**src/rtl/sdram_pkg.sv**
```systemverilog
// Shared types for the SDRAM arbiter.
// - cmd_e   : controller command encoding (IDLE/WRITE/READ, value 3 unused)
// - state_e : arbiter transaction state
// - cmd_of  : maps a latched write flag to the command to drive
package sdram_pkg;

  typedef enum logic [1:0] {
    CMD_IDLE  = 2'd0,
    CMD_WRITE = 2'd1,
    CMD_READ  = 2'd2
  } cmd_e;

  typedef enum logic [1:0] {
    ST_IDLE  = 2'd0,
    ST_ISSUE = 2'd1,
    ST_WAIT  = 2'd2,
    ST_GAP   = 2'd3
  } state_e;

  function automatic cmd_e cmd_of(input logic is_write);
    return is_write ? CMD_WRITE : CMD_READ;
  endfunction

endpackage

```
**src/rtl/round_robin_arbiter.sv**
```systemverilog
// Two-requester round-robin grant selection.
// Ports:
//   clk, reset : clock and asynchronous active-high reset
//   req_i      : request vector, bit p = requester p
//   accept_i   : high when the current grant is actually taken
//   grant_o    : one-hot grant (all zero when nobody requests)
// The requester holding priority wins a tie; once a grant is accepted the
// other requester gets priority. Requester 0 holds priority after reset.
module round_robin_arbiter (
  input  logic       clk,
  input  logic       reset,
  input  logic [1:0] req_i,
  input  logic       accept_i,
  output logic [1:0] grant_o
);

  logic prio_q;
  logic prio_d;

  always_comb begin
    grant_o = 2'b00;
    if (prio_q == 1'b0) begin
      if (req_i[0])      grant_o = 2'b01;
      else if (req_i[1]) grant_o = 2'b10;
    end else begin
      if (req_i[1])      grant_o = 2'b10;
      else if (req_i[0]) grant_o = 2'b01;
    end
  end

  // Granting requester 0 hands priority to 1 and vice versa.
  always_comb begin
    prio_d = prio_q;
    if (accept_i && (|grant_o)) prio_d = grant_o[0];
  end

  always_ff @(posedge clk or posedge reset) begin
    if (reset) prio_q <= 1'b0;
    else       prio_q <= prio_d;
  end

endmodule

```
**src/rtl/sdram_arbiter.sv**
```systemverilog
// Two-client arbiter in front of a single-outstanding SDRAM controller.
// Ports:
//   clk, reset                 : clock, asynchronous active-high reset
//   req_*_0 / req_*_1          : client request channels (valid/ready)
//   resp_*_0 / resp_*_1        : one-cycle response pulses per client
//   command, data_address,
//   data_write                 : controller command and operands
//   data_read, data_read_valid,
//   data_write_done            : controller completion inputs
// One request is granted at a time; the controller command is held until
// the matching completion strobe or the watchdog expires, followed by a
// single idle GAP cycle before the next grant.
module sdram_arbiter
  import sdram_pkg::*;
#(
  parameter int ADDRESS_WIDTH  = 22,
  parameter int DATA_WIDTH     = 16,
  parameter int TIMEOUT_CYCLES = 4096
) (
  input  logic                     clk,
  input  logic                     reset,
  input  logic                     req_valid_0,
  output logic                     req_ready_0,
  input  logic                     req_write_0,
  input  logic [ADDRESS_WIDTH-1:0] req_address_0,
  input  logic [DATA_WIDTH-1:0]    req_data_0,
  input  logic                     req_valid_1,
  output logic                     req_ready_1,
  input  logic                     req_write_1,
  input  logic [ADDRESS_WIDTH-1:0] req_address_1,
  input  logic [DATA_WIDTH-1:0]    req_data_1,
  output logic                     resp_valid_0,
  output logic [DATA_WIDTH-1:0]    resp_data_0,
  output logic                     resp_error_0,
  output logic                     resp_valid_1,
  output logic [DATA_WIDTH-1:0]    resp_data_1,
  output logic                     resp_error_1,
  output logic [1:0]               command,
  output logic [ADDRESS_WIDTH-1:0] data_address,
  output logic [DATA_WIDTH-1:0]    data_write,
  input  logic [DATA_WIDTH-1:0]    data_read,
  input  logic                     data_read_valid,
  input  logic                     data_write_done
);

  localparam int CNT_W = (TIMEOUT_CYCLES > 2) ? $clog2(TIMEOUT_CYCLES) : 1;
  localparam logic [CNT_W-1:0] CNT_LAST = CNT_W'(TIMEOUT_CYCLES - 1);

  state_e                   state_q, state_d;
  logic                     owner_q, owner_d;
  logic                     write_q, write_d;
  logic [ADDRESS_WIDTH-1:0] addr_q, addr_d;
  logic [DATA_WIDTH-1:0]    wdata_q, wdata_d;
  logic [CNT_W-1:0]         cnt_q, cnt_d;
  logic [1:0]               resp_valid_q, resp_valid_d;
  logic [1:0]               resp_error_q, resp_error_d;
  logic [DATA_WIDTH-1:0]    resp_data_q [2];
  logic [DATA_WIDTH-1:0]    resp_data_d [2];

  logic [1:0]               req_vec;
  logic [1:0]               req_write;
  logic [ADDRESS_WIDTH-1:0] req_addr [2];
  logic [DATA_WIDTH-1:0]    req_data [2];
  logic [1:0]               grant;
  logic                     accept;
  logic                     sel;
  logic                     complete;
  logic                     finish;
  logic                     timed_out;

  assign req_vec     = {req_valid_1, req_valid_0};
  assign req_write   = {req_write_1, req_write_0};
  assign req_addr[0] = req_address_0;
  assign req_addr[1] = req_address_1;
  assign req_data[0] = req_data_0;
  assign req_data[1] = req_data_1;

  // Reset also masks ready so no handshake can appear while it is held.
  assign accept = (state_q == ST_IDLE) && (|req_vec) && !reset;
  assign sel    = grant[1];

  assign req_ready_0 = accept && grant[0];
  assign req_ready_1 = accept && grant[1];

  round_robin_arbiter u_rr (
    .clk      (clk),
    .reset    (reset),
    .req_i    (req_vec),
    .accept_i (accept),
    .grant_o  (grant)
  );

  // Only the strobe matching the latched transaction type counts.
  assign complete = write_q ? data_write_done : data_read_valid;

  always_comb begin
    state_d   = state_q;
    owner_d   = owner_q;
    write_d   = write_q;
    addr_d    = addr_q;
    wdata_d   = wdata_q;
    cnt_d     = cnt_q;
    finish    = 1'b0;
    timed_out = 1'b0;
    case (state_q)
      ST_IDLE: begin
        if (accept) begin
          owner_d = sel;
          write_d = req_write[sel];
          addr_d  = req_addr[sel];
          wdata_d = req_data[sel];
          cnt_d   = '0;
          state_d = ST_ISSUE;
        end
      end
      ST_ISSUE, ST_WAIT: begin
        // Completion wins over a watchdog expiry in the same cycle.
        if (complete) begin
          finish  = 1'b1;
          state_d = ST_GAP;
        end else if (cnt_q == CNT_LAST) begin
          finish    = 1'b1;
          timed_out = 1'b1;
          state_d   = ST_GAP;
        end else begin
          cnt_d   = cnt_q + CNT_W'(1);
          state_d = ST_WAIT;
        end
      end
      ST_GAP:  state_d = ST_IDLE;
      default: state_d = ST_IDLE;
    endcase
  end

  // Response is registered so it appears in the cycle after completion.
  always_comb begin
    resp_valid_d = '0;
    resp_error_d = '0;
    resp_data_d  = resp_data_q;
    if (finish) begin
      resp_valid_d[owner_q] = 1'b1;
      resp_error_d[owner_q] = timed_out;
      resp_data_d[owner_q]  = (!timed_out && !write_q) ? data_read : '0;
    end
  end

  always_ff @(posedge clk or posedge reset) begin
    if (reset) begin
      state_q        <= ST_IDLE;
      owner_q        <= 1'b0;
      write_q        <= 1'b0;
      addr_q         <= '0;
      wdata_q        <= '0;
      cnt_q          <= '0;
      resp_valid_q   <= '0;
      resp_error_q   <= '0;
      resp_data_q[0] <= '0;
      resp_data_q[1] <= '0;
    end else begin
      state_q        <= state_d;
      owner_q        <= owner_d;
      write_q        <= write_d;
      addr_q         <= addr_d;
      wdata_q        <= wdata_d;
      cnt_q          <= cnt_d;
      resp_valid_q   <= resp_valid_d;
      resp_error_q   <= resp_error_d;
      resp_data_q[0] <= resp_data_d[0];
      resp_data_q[1] <= resp_data_d[1];
    end
  end

  assign command      = ((state_q == ST_ISSUE) || (state_q == ST_WAIT)) ? cmd_of(write_q) : CMD_IDLE;
  assign data_address = addr_q;
  assign data_write   = wdata_q;

  assign resp_valid_0 = resp_valid_q[0];
  assign resp_valid_1 = resp_valid_q[1];
  assign resp_error_0 = resp_error_q[0];
  assign resp_error_1 = resp_error_q[1];
  assign resp_data_0  = resp_data_q[0];
  assign resp_data_1  = resp_data_q[1];

endmodule

```
**config.mk**
```make
export PLATFORM = ihp-sg13g2
export DESIGN_NAME = sdram_arbiter
export DESIGN_NICKNAME = d
export VERILOG_FILES = /design/src/rtl/sdram_pkg.sv /design/src/rtl/round_robin_arbiter.sv /design/src/rtl/sdram_arbiter.sv
export SDC_FILE = /design/constraint.sdc
export NUM_CORES = 1
export LEC_CHECK = 0
export BUFFER_PORTS_ARGS = -buffer_cell sg13g2_buf_4
export CAP_MARGIN = 5
export CORE_MARGIN = 20
export CORE_UTILIZATION = 45
export DETAILED_ROUTE_END_ITERATION = 16
export PLACE_DENSITY = 0.78
export SLEW_MARGIN = 20
export SYNTH_ARGS = -nofsm -noshare
export SYNTH_HDL_FRONTEND = slang
export SYNTH_SLANG_ARGS = --single-unit
```
**constraint.sdc**
```tcl
create_clock -name clk -period 1.6 [get_ports clk]
set_input_delay 0 -clock clk [delete_from_list [all_inputs] [get_ports clk]]
set_output_delay 0 -clock clk [all_outputs]
set_load 0.02 [all_outputs]
```
==> Yosys cells after proc, flatten, opt, wreduce, memory -nomap -nowiden <==
Index checks and enable logic that the tools add are counted.
{ "word_totals": {"register_bits": 91, "inputBits": 100, "output_inout_bits": 78, "elab_cells": 84} }
{ "op_classes": {"add_sub_neg": 1, "n_lt_le_gt_ge": 6, "eq_ne": 7, "mux": 37, "n_bitwise": 3, "reduce_logical": 19} }
{ "op_table": {"columns": ["operator", "count"], "rows": [
  ["$mux W16", 5],
  ["$mux W22", 3],
  ["$mux W12", 3],
  ["$bwmux W32", 1],
  ["$pmux W12 S2", 1],
  ["$mux W2", 9],
  ["$demux W16 S1", 1],
  ["$add A12 B1 Y12 const B", 1],
  ["$eq A12 B12 Y1 const B", 1],
  ["$mux W1", 12],
  ["$logic_and A1 B1 Y1", 8],
  ["$ne A2 B2 Y1 const B", 3],
  ["$pmux W2 S3", 1],
  ["$reduce_or A2 Y1", 3],
  ["$eq A2 B2 Y1 const B", 2],
  ["$ge A2 B2 Y1 const B", 2],
  ["$lt A1 B2 Y1 const B", 2],
  ["$not A1 Y2", 2],
  ["$reduce_and A4 Y1", 1],
  ["$logic_not A1 Y1", 3],
  ["$and A2 B2 Y2", 1],
  ["$eq A2 B1 Y1 const B", 1],
  ["$logic_not A2 Y1", 1],
  ["$lt A2 B1 Y1 const B", 1],
  ["5 further kinds", 5]
]} }

==> Logic depth before layout (Yosys ltp) <==
Gate-level depths: netlist of run 1.
{ "logic_depth": {"ltp_word": 8, "mapped_depth": 8, "mapped_depth_nobuf": 6} }

==> Modules after synthesis <==
Synthesis of run 1 repeated with hierarchy kept, for this count alone.
{ "hier_totals": {"hier_cells": 480, "area_unflattened_um2": 7863.4} }
{ "modules_own_cells": {"columns": ["mod", "n_inst", "cells_each", "area_per_inst_um2", "seq_area_each_um2"], "rows": [
  ["sdram_arbiter", 1, 471, 7749.1, 4409.0],
  ["round_robin_arbiter", 1, 9, 114.3, 49.0]
]} }

==> Worst setup path after synthesis of run 1 <==
No wires, ideal clock.
{ "synth_timing": {"path_kind": "flip-flop to flip-flop", "startpoint": "register cnt_q[0]", "endpoint": "register resp_data_q (netlist bit resp_data_0[0])", "setup_ps": 119, "t_arrival_ps": 1022, "required_time_ps": 1481, "setup_slack_ps": 459, "path_stages_with_launch": 8, "n_path_buf": 2, "period_less_slack_ps": 1141, "path_cell_list": "dfrbpq_1 and3_1 and4_1 o21ai_1 or2_1 buf_8 buf_16 a21o_1"} }
{ "synth_between": {"elab_chain_cells": 8, "elab_cells_between_ends": 10, "classes_between": "eq/ne: 1; mux: 7; reduce/logical: 2"} }
{ "synth_rtl": {"columns": ["element", "line_no", "rtl"], "rows": [
  ["start, declared", "sdram_arbiter.sv:54", "logic [CNT_W-1:0] cnt_q, cnt_d;"],
  ["start signal, assigned", "sdram_arbiter.sv:165", "cnt_q <= cnt_d;"],
  ["$eq A12 B12 Y1 (*)", "sdram_arbiter.sv:121", "end else if (cnt_q == CNT_LAST) begin"],
  ["$mux W1 (*)", "sdram_arbiter.sv:121", null],
  ["$mux W1", "sdram_arbiter.sv:118", "if (complete) begin"],
  ["$mux W1", "sdram_arbiter.sv:105", "case (state_q)"],
  ["$logic_not A1 Y1", "sdram_arbiter.sv:143", "resp_data_d[owner_q] = (!timed_out && !write_q) ? data_read : '0;"],
  ["$logic_and A1 B1 Y1", "sdram_arbiter.sv:143", null],
  ["$mux W16", "sdram_arbiter.sv:143", null],
  ["$bwmux W32", "sdram_arbiter.sv:143", null],
  ["end, declared", "sdram_arbiter.sv:57", "logic [DATA_WIDTH-1:0] resp_data_q [2];"]
]} }
Every way passes the cells marked *; elsewhere a longest branch is shown, timed or not.
A chain may end at the register's enable or synchronous reset.

==> Worst setup path after layout of run 1 <==
{ "layout_timing": {"startpoint": "register u_rr.prio_q", "endpoint": "register addr_q[15], in the netlist data_address[15]"} }
{ "layout_between": {"elab_chain_cells": 5} }
{ "layout_rtl": {"columns": ["element", "line_no", "rtl"], "rows": [
  ["start, declared", "round_robin_arbiter.sv:17", "logic prio_q;"],
  ["start signal, assigned", "round_robin_arbiter.sv:39", "else prio_q <= prio_d;"],
  ["$mux W2", "round_robin_arbiter.sv:22", "if (prio_q == 1'b0) begin"],
  ["$not A1 Y2 (not written as such)", "sdram_arbiter.sv:110", "addr_d = req_addr[sel];"],
  ["$mux W22 (not written as such) (3 in series)", "sdram_arbiter.sv:110", null],
  ["end signal, assigned", "sdram_arbiter.sv:163", "addr_q <= addr_d;"],
  ["end, declared", "sdram_arbiter.sv:52", "logic [ADDRESS_WIDTH-1:0] addr_q, addr_d;"]
]} }
No other way between the ends. The select of a mux whose other input is x is not followed.

==> flow_summary_export.csv, run 1 <==
group,metric,value,unit
sta,drv_slew,0,
grt,grt_pass1_wl,33.1,mm
clocking,cts_inserted_buffers,17,
yosys,yosysTopAreaCell,"dfrbpq_1",
layout,final_cell_mix,"178 x buf_4, 98 x dlygate4sd3_1, 91 x dfrbpq_1",
sta,fanout_violations,1,
worst_setup_path,worst_ep_arrival_time,1.70,ns
layout,multi_input_area,0.00267,mm²
layout,diodes,0,
layout,num-nets-final,850,
layout,layout_commonest_cell,"buf_4",
worst_setup_path,reg2reg_from,"u_rr.prio_q",
route,metal4WireLength,1.05,mm
sta,worst_slew_pin_slew,0.281,ns
clocking,cts-htree-levels,4,
grt,grt_overflow,0,
placement,io_buffer_count,177,
yosys,netlist.area_leader.share,0.590,
layout,stdcell_area,0.0123,mm²
sta,max_clock_freq,0.670,GHz
grt,grt_pass1_vias,4490,
yosys,synth.ff_latch_count,91,
sta,finalSetupViolCount,0,
sta,max-slew-margin-rel,0.888,
floorplanning,die_h,170,µm
worst_setup_path,cp-start-kind,"flop",
worst_setup_path,crit_start,"u_rr.prio_q",
yosys,avgSynthCellArea,17.6,µm²
worst_setup_path,worst_setup_path_end_kind,"flop",
layout,drive_gt1_frac,0.270,
clocking,cts_num_sinks,91,
power_and_ir_drop,ir_drop,15500,µV
layout,area_growth,62.6,%
worst_setup_path,r2r_slack,0.11,ns
hold_path,hold_class,"primary input to flop",
yosys,netlist_area,0.00756,mm²
route,routed_wl,21.9,mm
worst_setup_path,crit_path_end,"data_address[15]",
placement,hpwl,15.3,mm
grt,grt_max_degree,17,
yosys,yosysUniqueCellTypes,29,
floorplanning,pin_count,178,
route,wl_per_cell,29.1,µm
route,routed_via_density,5.85,
route,wl_metal2,12.3,mm
yosys,synth_area_leaders,"dfrbpq_1 59%, o21ai_1 7.2%, and2_1 7.0%",
yosys,seq_area_frac_synth,0.590,
layout,fillers,610,
route,drt_first_pass_iters,4,
floorplanning,num_rows,33,
sta,rsz0062_at_grt,"false",
clocking,cts_buffer_depth,2,
power_and_ir_drop,cellPowerDensity,738,mW/mm²
worst_setup_path,reg2regPathDepth,7,
clocking,clk_pin_slew_worst_paths,0.03,ns
sta,post-route-period-util,0.933,
worst_setup_path,cp_max_fo,8,
worst_setup_path,r2r_end,"data_address[15]",
sta,finalSetupTns,0,ns
placement,gp_congestion,0.595,
sta,finalCriticalPeriod,1.49,ns
worst_setup_path,critPathRequiredTime,1.80,ns
layout,regArea,0.00446,mm²
run_status,violations,"fanout limit",
route,ant_nets,0,
floorplanning,taps,0,
floorplanning,dieArea,0.0288,mm²
route,drt_iter0_drc,271,
worst_setup_path,crit_type,"flop to flop",
yosys,syn_nets,529,
sta,hold_ws,0.0519,ns
grt,grtUsageTotal,0.104,
sta,fin_skew,0.00475,ns
route,num_vias,4403,
clocking,clock_latency,0.33,ns
route,wl_metal3,8.61,mm
yosys,ys_warn_count,1,
run,maxCapViolations,0,
route,drc,0,
clocking,root_buffer,"buf_4",
grt,antenna_found_initial,0,
placement,placedInstanceArea,0.0102,mm²
floorplanning,fp.dieW,170,µm
run_status,status,"complete, but fails checks",
clocking,cts_tree,"done",
floorplanning,coreArea,0.0161,mm²
power_and_ir_drop,leakage,377,nW
sta,hold_viol,0,
yosys,synthCells,429,
floorplanning,start_util,0.469,
[worst min path at each step]
stage	startpoint	end	slack, ns	cells past startpoint
5_1_grt	req_valid_1	write_q	0.05	4
3_5_place_dp	data_read[5]	resp_data_1[5]	0.18	3
3_3_place_gp	data_read[14]	resp_data_1[14]	0.18	3
4_1_cts	req_valid_1	write_q	0.03	4
2_1_floorplan	data_read[0]	resp_data_1[0]	0.11	2
6_report	req_valid_1	write_q	0.05	4
[worst max-delay path: stages, from the launching register on]
cell and delay [ns]:
dfrbpq_1 0.17, inv_1 0.06, a21o_1 0.22, buf_1 0.17
buf_1 0.19, a21oi_1 0.10, dlygate4sd3_1 0.39, o21ai_1 0.08
[Yosys cell counts, drive strengths merged]
| library cell | number |
|---|---|
| nand2b | 3 |
| o21ai | 60 |
| and3 | 3 |
| nand2 | 44 |
| a21oi | 47 |
| inv | 27 |
| nand3 | 3 |
| and4 | 5 |
| nor3 | 1 |
| xnor2 | 1 |
| and2 | 58 |
| a22oi | 16 |
| nor2 | 11 |
| a21o | 18 |
| nand3b | 1 |
| buf | 28 |
| or2 | 1 |
| dfrbpq | 91 |
| mux2 | 3 |
| nor4 | 2 |
| nor2b | 1 |
| nand4 | 5 |
[layer usage]
metal	GRT usage	vias up	share of wire
Metal1	-	2182	-
Metal2	0.290	2071	0.56
Metal3	0.142	150	0.39
Metal4	0.00272	0	0.048
Metal5	0	-	0
[layout make-up]
| type | count | area share |
|---|---|---|
| clock buffers | 17 | 0.0319 |
| clock inverters | 5 | 0.00222 |
| inverters | 27 | 0.0123 |
| multi-input cells | 283 | 0.217 |
| flip-flops and latches | 91 | 0.363 |
| repair buffers | 330 | 0.373 |
[timing repair]
item | CTS | global route
resized for setup | 0 | 1
setup endpoints to repair | 0 | 21
setup buffers | 0 | 2
endpoints found under the hold margin | 75 | 0
hold buffers | 98 | 0
[metrics by stage]
step / power, W / worst slack [ns] / util / instances
after floorplan: 0.00605 / 0.459 / - / 429
after global placement: 0.00737 / 0.304 / 0.636 / 631
after detailed placement: 0.00747 / 0.252 / 0.636 / 631
after CTS: 0.00903 / 0.0215 / 0.762 / 751
after global routing: 0.00947 / 0.00841 / 0.763 / 753
final: 0.00906 / 0.106 / 0.763 / 753
[power breakdown]
group / switching [W] / internal [W] / total (W)
sequential: 0.000335 / 0.00424 / 0.00458
clock: 0.000557 / 0.000763 / 0.00132
combinational: 0.00162 / 0.00155 / 0.00316
[logic make-up after synthesis]
logic type      share of synthesized area
compound gates                      0.182
buf+inv                            0.0574
xor+xnor                          0.00192
simple gates                        0.162
flops                               0.590
mux                               0.00744
[flip-flops by register name, summed over array words and instances (netlist names)]
register / flops
cnt_q: 12
data_address: 22
data_write: 16
owner_q: 1
resp_data_0: 16
resp_data_1: 16
resp_error_q: 2
resp_valid_q: 2
state_q: 2
u_rr.prio_q: 1
write_q: 1
(Power assumes the default switching activity.)
==> inputs of run 2 (changes only) <==
--- a/config.mk
+++ b/config.mk
@@ -5,12 +5,12 @@
 export SDC_FILE = /design/constraint.sdc
 export NUM_CORES = 1
 export LEC_CHECK = 0
-export BUFFER_PORTS_ARGS = -buffer_cell sg13g2_buf_4
 export CAP_MARGIN = 5
 export CORE_MARGIN = 20
-export CORE_UTILIZATION = 45
+export CORE_UTILIZATION = 55
 export DETAILED_ROUTE_END_ITERATION = 16
-export PLACE_DENSITY = 0.78
+export DONT_BUFFER_PORTS = 1
+export PLACE_DENSITY = 0.77
 export SLEW_MARGIN = 20
 export SYNTH_ARGS = -nofsm -noshare
 export SYNTH_HDL_FRONTEND = slang
==> run 2 against run 1 <==
The run still ends with fanout limit unresolved. First-iteration DRC count increased by 29%. Clock skew up 0.0016 ns. Critical path depth unchanged. Maximum frequency hardly changed. Critical path type unchanged.
==> flow_summary_export.csv, run 2 (same netlist as run 1, synthesis figures left out) <==
group,metric,value,unit
worst_setup_path,worst_setup_path_end_kind,"flop",
floorplanning,coreArea,0.0132,mm²
route,routed_via_density,6.82,
route,drt_iter0_drc,350,
clocking,cts_tree,"done",
layout,final_cell_mix,"101 x dlygate4sd3_1, 90 x dfrbpq_1, 60 x o21ai_1",
grt,grt_pass1_wl,29.5,mm
placement,gp_congestion,0.619,
grt,antenna_found_initial,0,
hold_path,hold_class,"primary input to flop",
layout,regArea,0.00446,mm²
power_and_ir_drop,ir_drop,14400,µV
sta,finalSetupTns,0,ns
worst_setup_path,reg2regPathDepth,7,
layout,area_growth,29.9,%
clocking,cts_inserted_buffers,17,
floorplanning,dieArea,0.0247,mm²
layout,num-nets-final,679,
route,num_vias,3970,
placement,hpwl,13.4,mm
route,wl_per_cell,34.9,µm
worst_setup_path,r2r_end,"resp_data_1[9]",
worst_setup_path,worst_ep_arrival_time,1.71,ns
worst_setup_path,cp_max_fo,6,
layout,multi_input_area,0.00268,mm²
route,ant_nets,0,
sta,max-slew-margin-rel,0.847,
grt,grt_overflow,0,
clocking,cts_num_sinks,91,
worst_setup_path,cp_slowest_cell,"dlygate4sd3_1",
layout,diodes,0,
power_and_ir_drop,cellPowerDensity,837,mW/mm²
layout,fillers,504,
route,wl_metal3,8.24,mm
sta,hold_viol,0,
grt,grt_pass1_vias,3787,
sta,max_clock_freq,0.670,GHz
hold_path,hold_end,"owner_q",
placement,dp_slack,0.231,ns
route,metal4WireLength,1.44,mm
worst_setup_path,crit_type,"flop to flop",
sta,rsz0062_at_grt,"false",
clocking,root_buffer,"buf_4",
grt,grtUsageTotal,0.110,
floorplanning,num_rows,30,
worst_setup_path,crit_start,"cnt_q[4]",
run_status,violations,"fanout limit",
hold_path,min_path_cells,3,
floorplanning,pin_count,178,
layout,layout_commonest_cell,"dlygate4sd3_1",
hold_path,min_from,"req_valid_0",
route,drc,0,
sta,fanout_violations,1,
floorplanning,start_util,0.571,
power_and_ir_drop,leakage,308,nW
sta,worst_slew_pin_slew,0.384,ns
worst_setup_path,cp-start-kind,"flop",
sta,setup_ws,0.107,ns
sta,hold_ws,0.0441,ns
sta,post-route-period-util,0.933,
floorplanning,die_h,157,µm
floorplanning,taps,0,
route,routed_wl,20.3,mm
sta,fin_skew,0.00636,ns
sta,finalSetupViolCount,0,
worst_setup_path,critPathRequiredTime,1.82,ns
layout,largest_reg_flops,22,
sta,drv_slew,0,
clocking,cts-htree-levels,4,
run,maxCapViolations,0,
worst_setup_path,r2r_slack,0.11,ns
floorplanning,fp.dieW,157,µm
clocking,clock_latency,0.34,ns
run_status,status,"complete, but fails checks",
route,drt_first_pass_iters,4,
clocking,clk_pin_slew_worst_paths,0.04,ns
sta,finalCriticalPeriod,1.49,ns
placement,io_buffer_count,0,
grt,grt_max_degree,17,
clocking,cts_buffer_depth,2,
layout,drive_gt1_frac,0.0722,
worst_setup_path,worstPathCellList,"and4_2, and4_1, o21ai_1, buf_2, a22oi_1, inv_1, dlygate4sd3_1",
route,wl_metal2,10.6,mm
worst_setup_path,cpPeakStageDelay,0.39,ns
worst_setup_path,reg2reg_from,"cnt_q[4]",
==> run 2: changes by cell type in the layout (fill, tap and decap cells not counted), moves of 3 or more <==
| cell | previous run | this run |
|---|---|---|
| buf_1 | 52 | 43 |
| buf_4 | 178 | 3 |
| dlygate4sd3_1 | 98 | 101 |
| buf_2 | 2 | 13 |
==> run 2: layout make-up <==
class                      count  area share
clock buffer                  17      0.0399
clock inverter                 5     0.00277
inverter                      27      0.0153
multi-input combinational    283       0.273
sequential                    91       0.454
timing repair buffer         159       0.215
==> run 2: worst max path at each step <==
stage | to | cells after the start | slack, ns
6_report | resp_data_1[9] | 7 | 0.11
5_1_grt | resp_data_1[9] | 7 | 0.001
4_1_cts | resp_data_1[9] | 6 | 0.01
3_5_place_dp | resp_data_1[3] | 6 | 0.23
3_3_place_gp | resp_data_1[3] | 6 | 0.34
2_1_floorplan | resp_data_0[0] | 7 | 0.46
==> run 2: what timing repair did <==
action,CTS,global route
setup buffers,0,2
resized for setup,0,9
setup endpoints to repair,0,26
hold buffers,100,1
hold endpoints to repair,79,1
==> run 2: metal layers <==
metal / global-route usage / share of wire / vias to the layer above
Metal1: - / - / 1836
Metal2: 0.300 / 0.52 / 1904
Metal3: 0.153 / 0.41 / 228
Metal4: 0.00602 / 0.071 / 2
Metal5: 0 / 0.00025 / -
==> run 2: power by group <==
| part | switching, W | internal [W] |
|---|---|---|
| combinational | 0.000959 | 0.000815 |
| sequential | 0.000867 | 0.00425 |
| clock | 0.000562 | 0.000763 |
==> run 2: per-stage QoR <==
step / cell area [µm²] / util / std cells / total power, W
global placement: 7710 / 0.583 / 457 / 0.00642
global route: 9820 / 0.742 / 582 / 0.00857
detailed placement: 7710 / 0.583 / 457 / 0.00652
CTS: 9760 / 0.738 / 579 / 0.00812
finish: 9820 / 0.742 / 582 / 0.00822
floorplan: 7560 / - / 429 / 0.00605
==> run 2: worst max-delay path: cells and delay by family (launching register included) <==
kind,cells,cell delay [ns]
AOI/OAI and AO/OA,2,0.17
buffers and inverters,3,0.54
DFF,1,0.23
and+or+nand+nor,2,0.44
==> inputs of run 3 (changes only) <==
--- a/config.mk
+++ b/config.mk
@@ -6,12 +6,14 @@
 export NUM_CORES = 1
 export LEC_CHECK = 0
 export CAP_MARGIN = 5
+export CELL_PAD_IN_SITES_DETAIL_PLACEMENT = 1
+export CELL_PAD_IN_SITES_GLOBAL_PLACEMENT = 2
 export CORE_MARGIN = 20
-export CORE_UTILIZATION = 55
+export CORE_UTILIZATION = 35
 export DETAILED_ROUTE_END_ITERATION = 16
 export DONT_BUFFER_PORTS = 1
-export PLACE_DENSITY = 0.77
-export SLEW_MARGIN = 20
+export PLACE_DENSITY_LB_ADDON = 0.1
+export SETUP_SLACK_MARGIN = 0.3
 export SYNTH_ARGS = -nofsm -noshare
 export SYNTH_HDL_FRONTEND = slang
 export SYNTH_SLANG_ARGS = --single-unit
==> run 3 against run 2 <==
The flow still finishes with violations (fanout limit). Sequential cell count is the same. Maximum frequency grew 21%. Critical path depth grew 1. Global-route usage shrank 3.2 points. Critical path type is now primary input to flop. Critical endpoint is now cnt_q[5].
==> flow_summary_export.csv, run 3 (same netlist as run 1, synthesis figures left out) <==
group,metric,value,unit
clocking,cts_buffer_depth,2,
sta,fin_skew,0.00615,ns
route,routed_wl,20.3,mm
grt,antenna_found_initial,0,
clocking,cts_num_sinks,91,
floorplanning,start_util,0.359,
power_and_ir_drop,power,0.00896,W
worst_setup_path,cp_max_fo,7,
route,drt_iter0_drc,111,
grt,grt_pass1_wl,29.5,mm
grt,grt_overflow,0,
placement,hpwl,14.9,mm
power_and_ir_drop,power_switching_share,0.274,
power_and_ir_drop,ir_drop,5470,µV
sta,post-route-period-util,0.771,
route,drc,0,
floorplanning,dieArea,0.0349,mm²
floorplanning,taps,0,
worst_setup_path,worst_ep_arrival_time,1.40,ns
layout,num-nets-final,685,
sta,hold_viol,0,
power_and_ir_drop,cellPowerDensity,876,mW/mm²
worst_setup_path,critPathRequiredTime,1.77,ns
power_and_ir_drop,leakage,710,nW
grt,grt.busiest_layer,"Metal2",
sta,finalSetupTns,0,ns
grt,use_metal3,0.124,
sta,finalCriticalPeriod,1.23,ns
route,drt_first_pass_iters,4,
clocking,cts-htree-levels,4,
layout,diodes,0,
sta,drv_slew,0,
placement,io_buffer_count,0,
power_and_ir_drop,power_switching,0.00245,W
worst_setup_path,cp-start-kind,"primary input",
clocking,cts_tree,"done",
placement,gp_congestion,0.595,
grt,use_metal4,0,
clocking,clk_pin_slew_worst_paths,0.03,ns
route,num_vias,3555,
hold_path,hold_class,"primary input to flop",
floorplanning,coreArea,0.0210,mm²
worst_setup_path,cp_slowest_cell,"dlygate4sd3_1",
hold_path,min_path_cells,4,
power_and_ir_drop,internal_power,0.00651,W
grt,grtUsageTotal,0.0778,
route,routed_via_density,6.05,
clocking,cts_inserted_buffers,17,
power_and_ir_drop,clkPwrFrac,0.246,
layout,area_growth,35.3,%
layout,layout_commonest_cell,"dlygate4sd3_1",
power_and_ir_drop,p_seq_frac,0.571,
floorplanning,pin_count,178,
layout,final_cell_mix,"99 x dlygate4sd3_1, 86 x dfrbpq_1, 60 x o21ai_1",
power_and_ir_drop,combPwrFrac,0.183,
run,maxCapViolations,0,
floorplanning,die_h,187,µm
grt,grt_use_metal2,0.194,
floorplanning,fp.dieW,187,µm
clocking,clock_latency,0.30,ns
sta,fanout_violations,1,
sta,worst_slew_pin_slew,0.248,ns
route,wl_per_cell,34.5,µm
worst_setup_path,cpPeakStageDelay,0.38,ns
layout,largest_reg_flops,22,
worst_setup_path,worst_setup_path_end_kind,"flop",
floorplanning,num_rows,38,
route,ant_nets,0,
sta,rsz0062_at_grt,"true",
grt,grt_pass1_vias,3882,
run_status,status,"complete, but fails checks",
run_status,violations,"fanout limit",
layout,drive_gt1_frac,0.0799,
sta,finalSetupViolCount,0,
worst_setup_path,reg2regPathDepth,6,
worst_setup_path,worstPathCellList,"dlygate4sd3_1, nor2_1, dlygate4sd3_1, nor2b_1, a21oi_2, buf_2, o21ai_1, o21ai_1",
grt,grt_max_degree,17,
layout,fin_util,0.486,
sta,max_clock_freq,0.810,GHz
clocking,root_buffer,"buf_8",
worst_setup_path,crit_type,"primary input to flop",
sta,max-slew-margin-rel,0.901,
==> run 3: cell types whose count changed in the layout (fill, tap and decap cells not counted), moves of 2 or more <==
cell,delta
buf_8,-14
dfrbpq_1,-4
buf_16,+16
buf_2,-2
buf_1,+9
dlygate4sd3_1,-2
dfrbpq_2,+4
==> run 3: what timing repair did <==
action / CTS / global route
hold buffers: 99 / 0
pin swaps: 3 / 6
setup endpoints to repair: 33 / 57
setup buffers: 4 / 7
hold endpoints to repair: 74 / 0
gates resized for setup: 6 / 11
==> run 3: power groups by stage <==
| stage | Sequential (W) | Combinational, W | Clock [W] |
|---|---|---|---|
| final | 0.00511 | 0.00164 | 0.00220 |
| after global placement | 0.00517 | 0.00135 | 0 |
| after CTS | 0.00515 | 0.00159 | 0.00224 |
| after global routing | 0.00521 | 0.00186 | 0.00234 |
| after floorplan | 0.00492 | 0.00113 | 0 |
| after detailed placement | 0.00517 | 0.00140 | 0 |
==> run 3: cell type report <==
type	instances	area (µm²)
clock inverters	5	27.2
inverters	27	151
multi-input cells	283	2680
flip-flops and latches	91	4470
fillers	1349	10800
repair buffers	165	2150
clock buffers	17	749
==> run 3: critical path: cells and delay by family <==
family | cells | cell delay (ns)
buffers and inverters | 3 | 0.90
and+or+nand+nor | 2 | 0.22
AOI/OAI and AO/OA | 3 | 0.29
==> run 3: final timing paths <==
| kind | end | from | slack, ns |
|---|---|---|---|
| worst max-delay path | cnt_q[5] | req_valid_1 | 0.37 |
| worst min register to register | cnt_q[4] | cnt_q[4] | 0.31 |
| worst max register to register | resp_data_0[4] | cnt_q[10] | 0.38 |
| min in group asynchronous | state_q[1] | reset | 0.29 |
| worst min-delay path | data_address[12] | req_valid_0 | 0.06 |
| max in group asynchronous | data_address[11] | reset | 0.73 |
==> run 3: per-stage QoR <==
stage          hold slack [ns]  area, µm²  worst slack [ns]  std cells
2_1_floorplan            0.111       7560             0.459        429
3_3_place_gp             0.114       7710             0.269        456
3_5_place_dp             0.119       7710             0.209        456
4_1_cts                 0.0817      10100             0.305        581
5_1_grt                 0.0750      10200             0.291        588
6_report                0.0551      10200             0.366        588
==> run 3: routing by layer <==
metal	vias up	wire, µm
Metal5	-	0
Metal1	1844	-
Metal2	1684	11100
Metal4	0	169
Metal3	27	9000
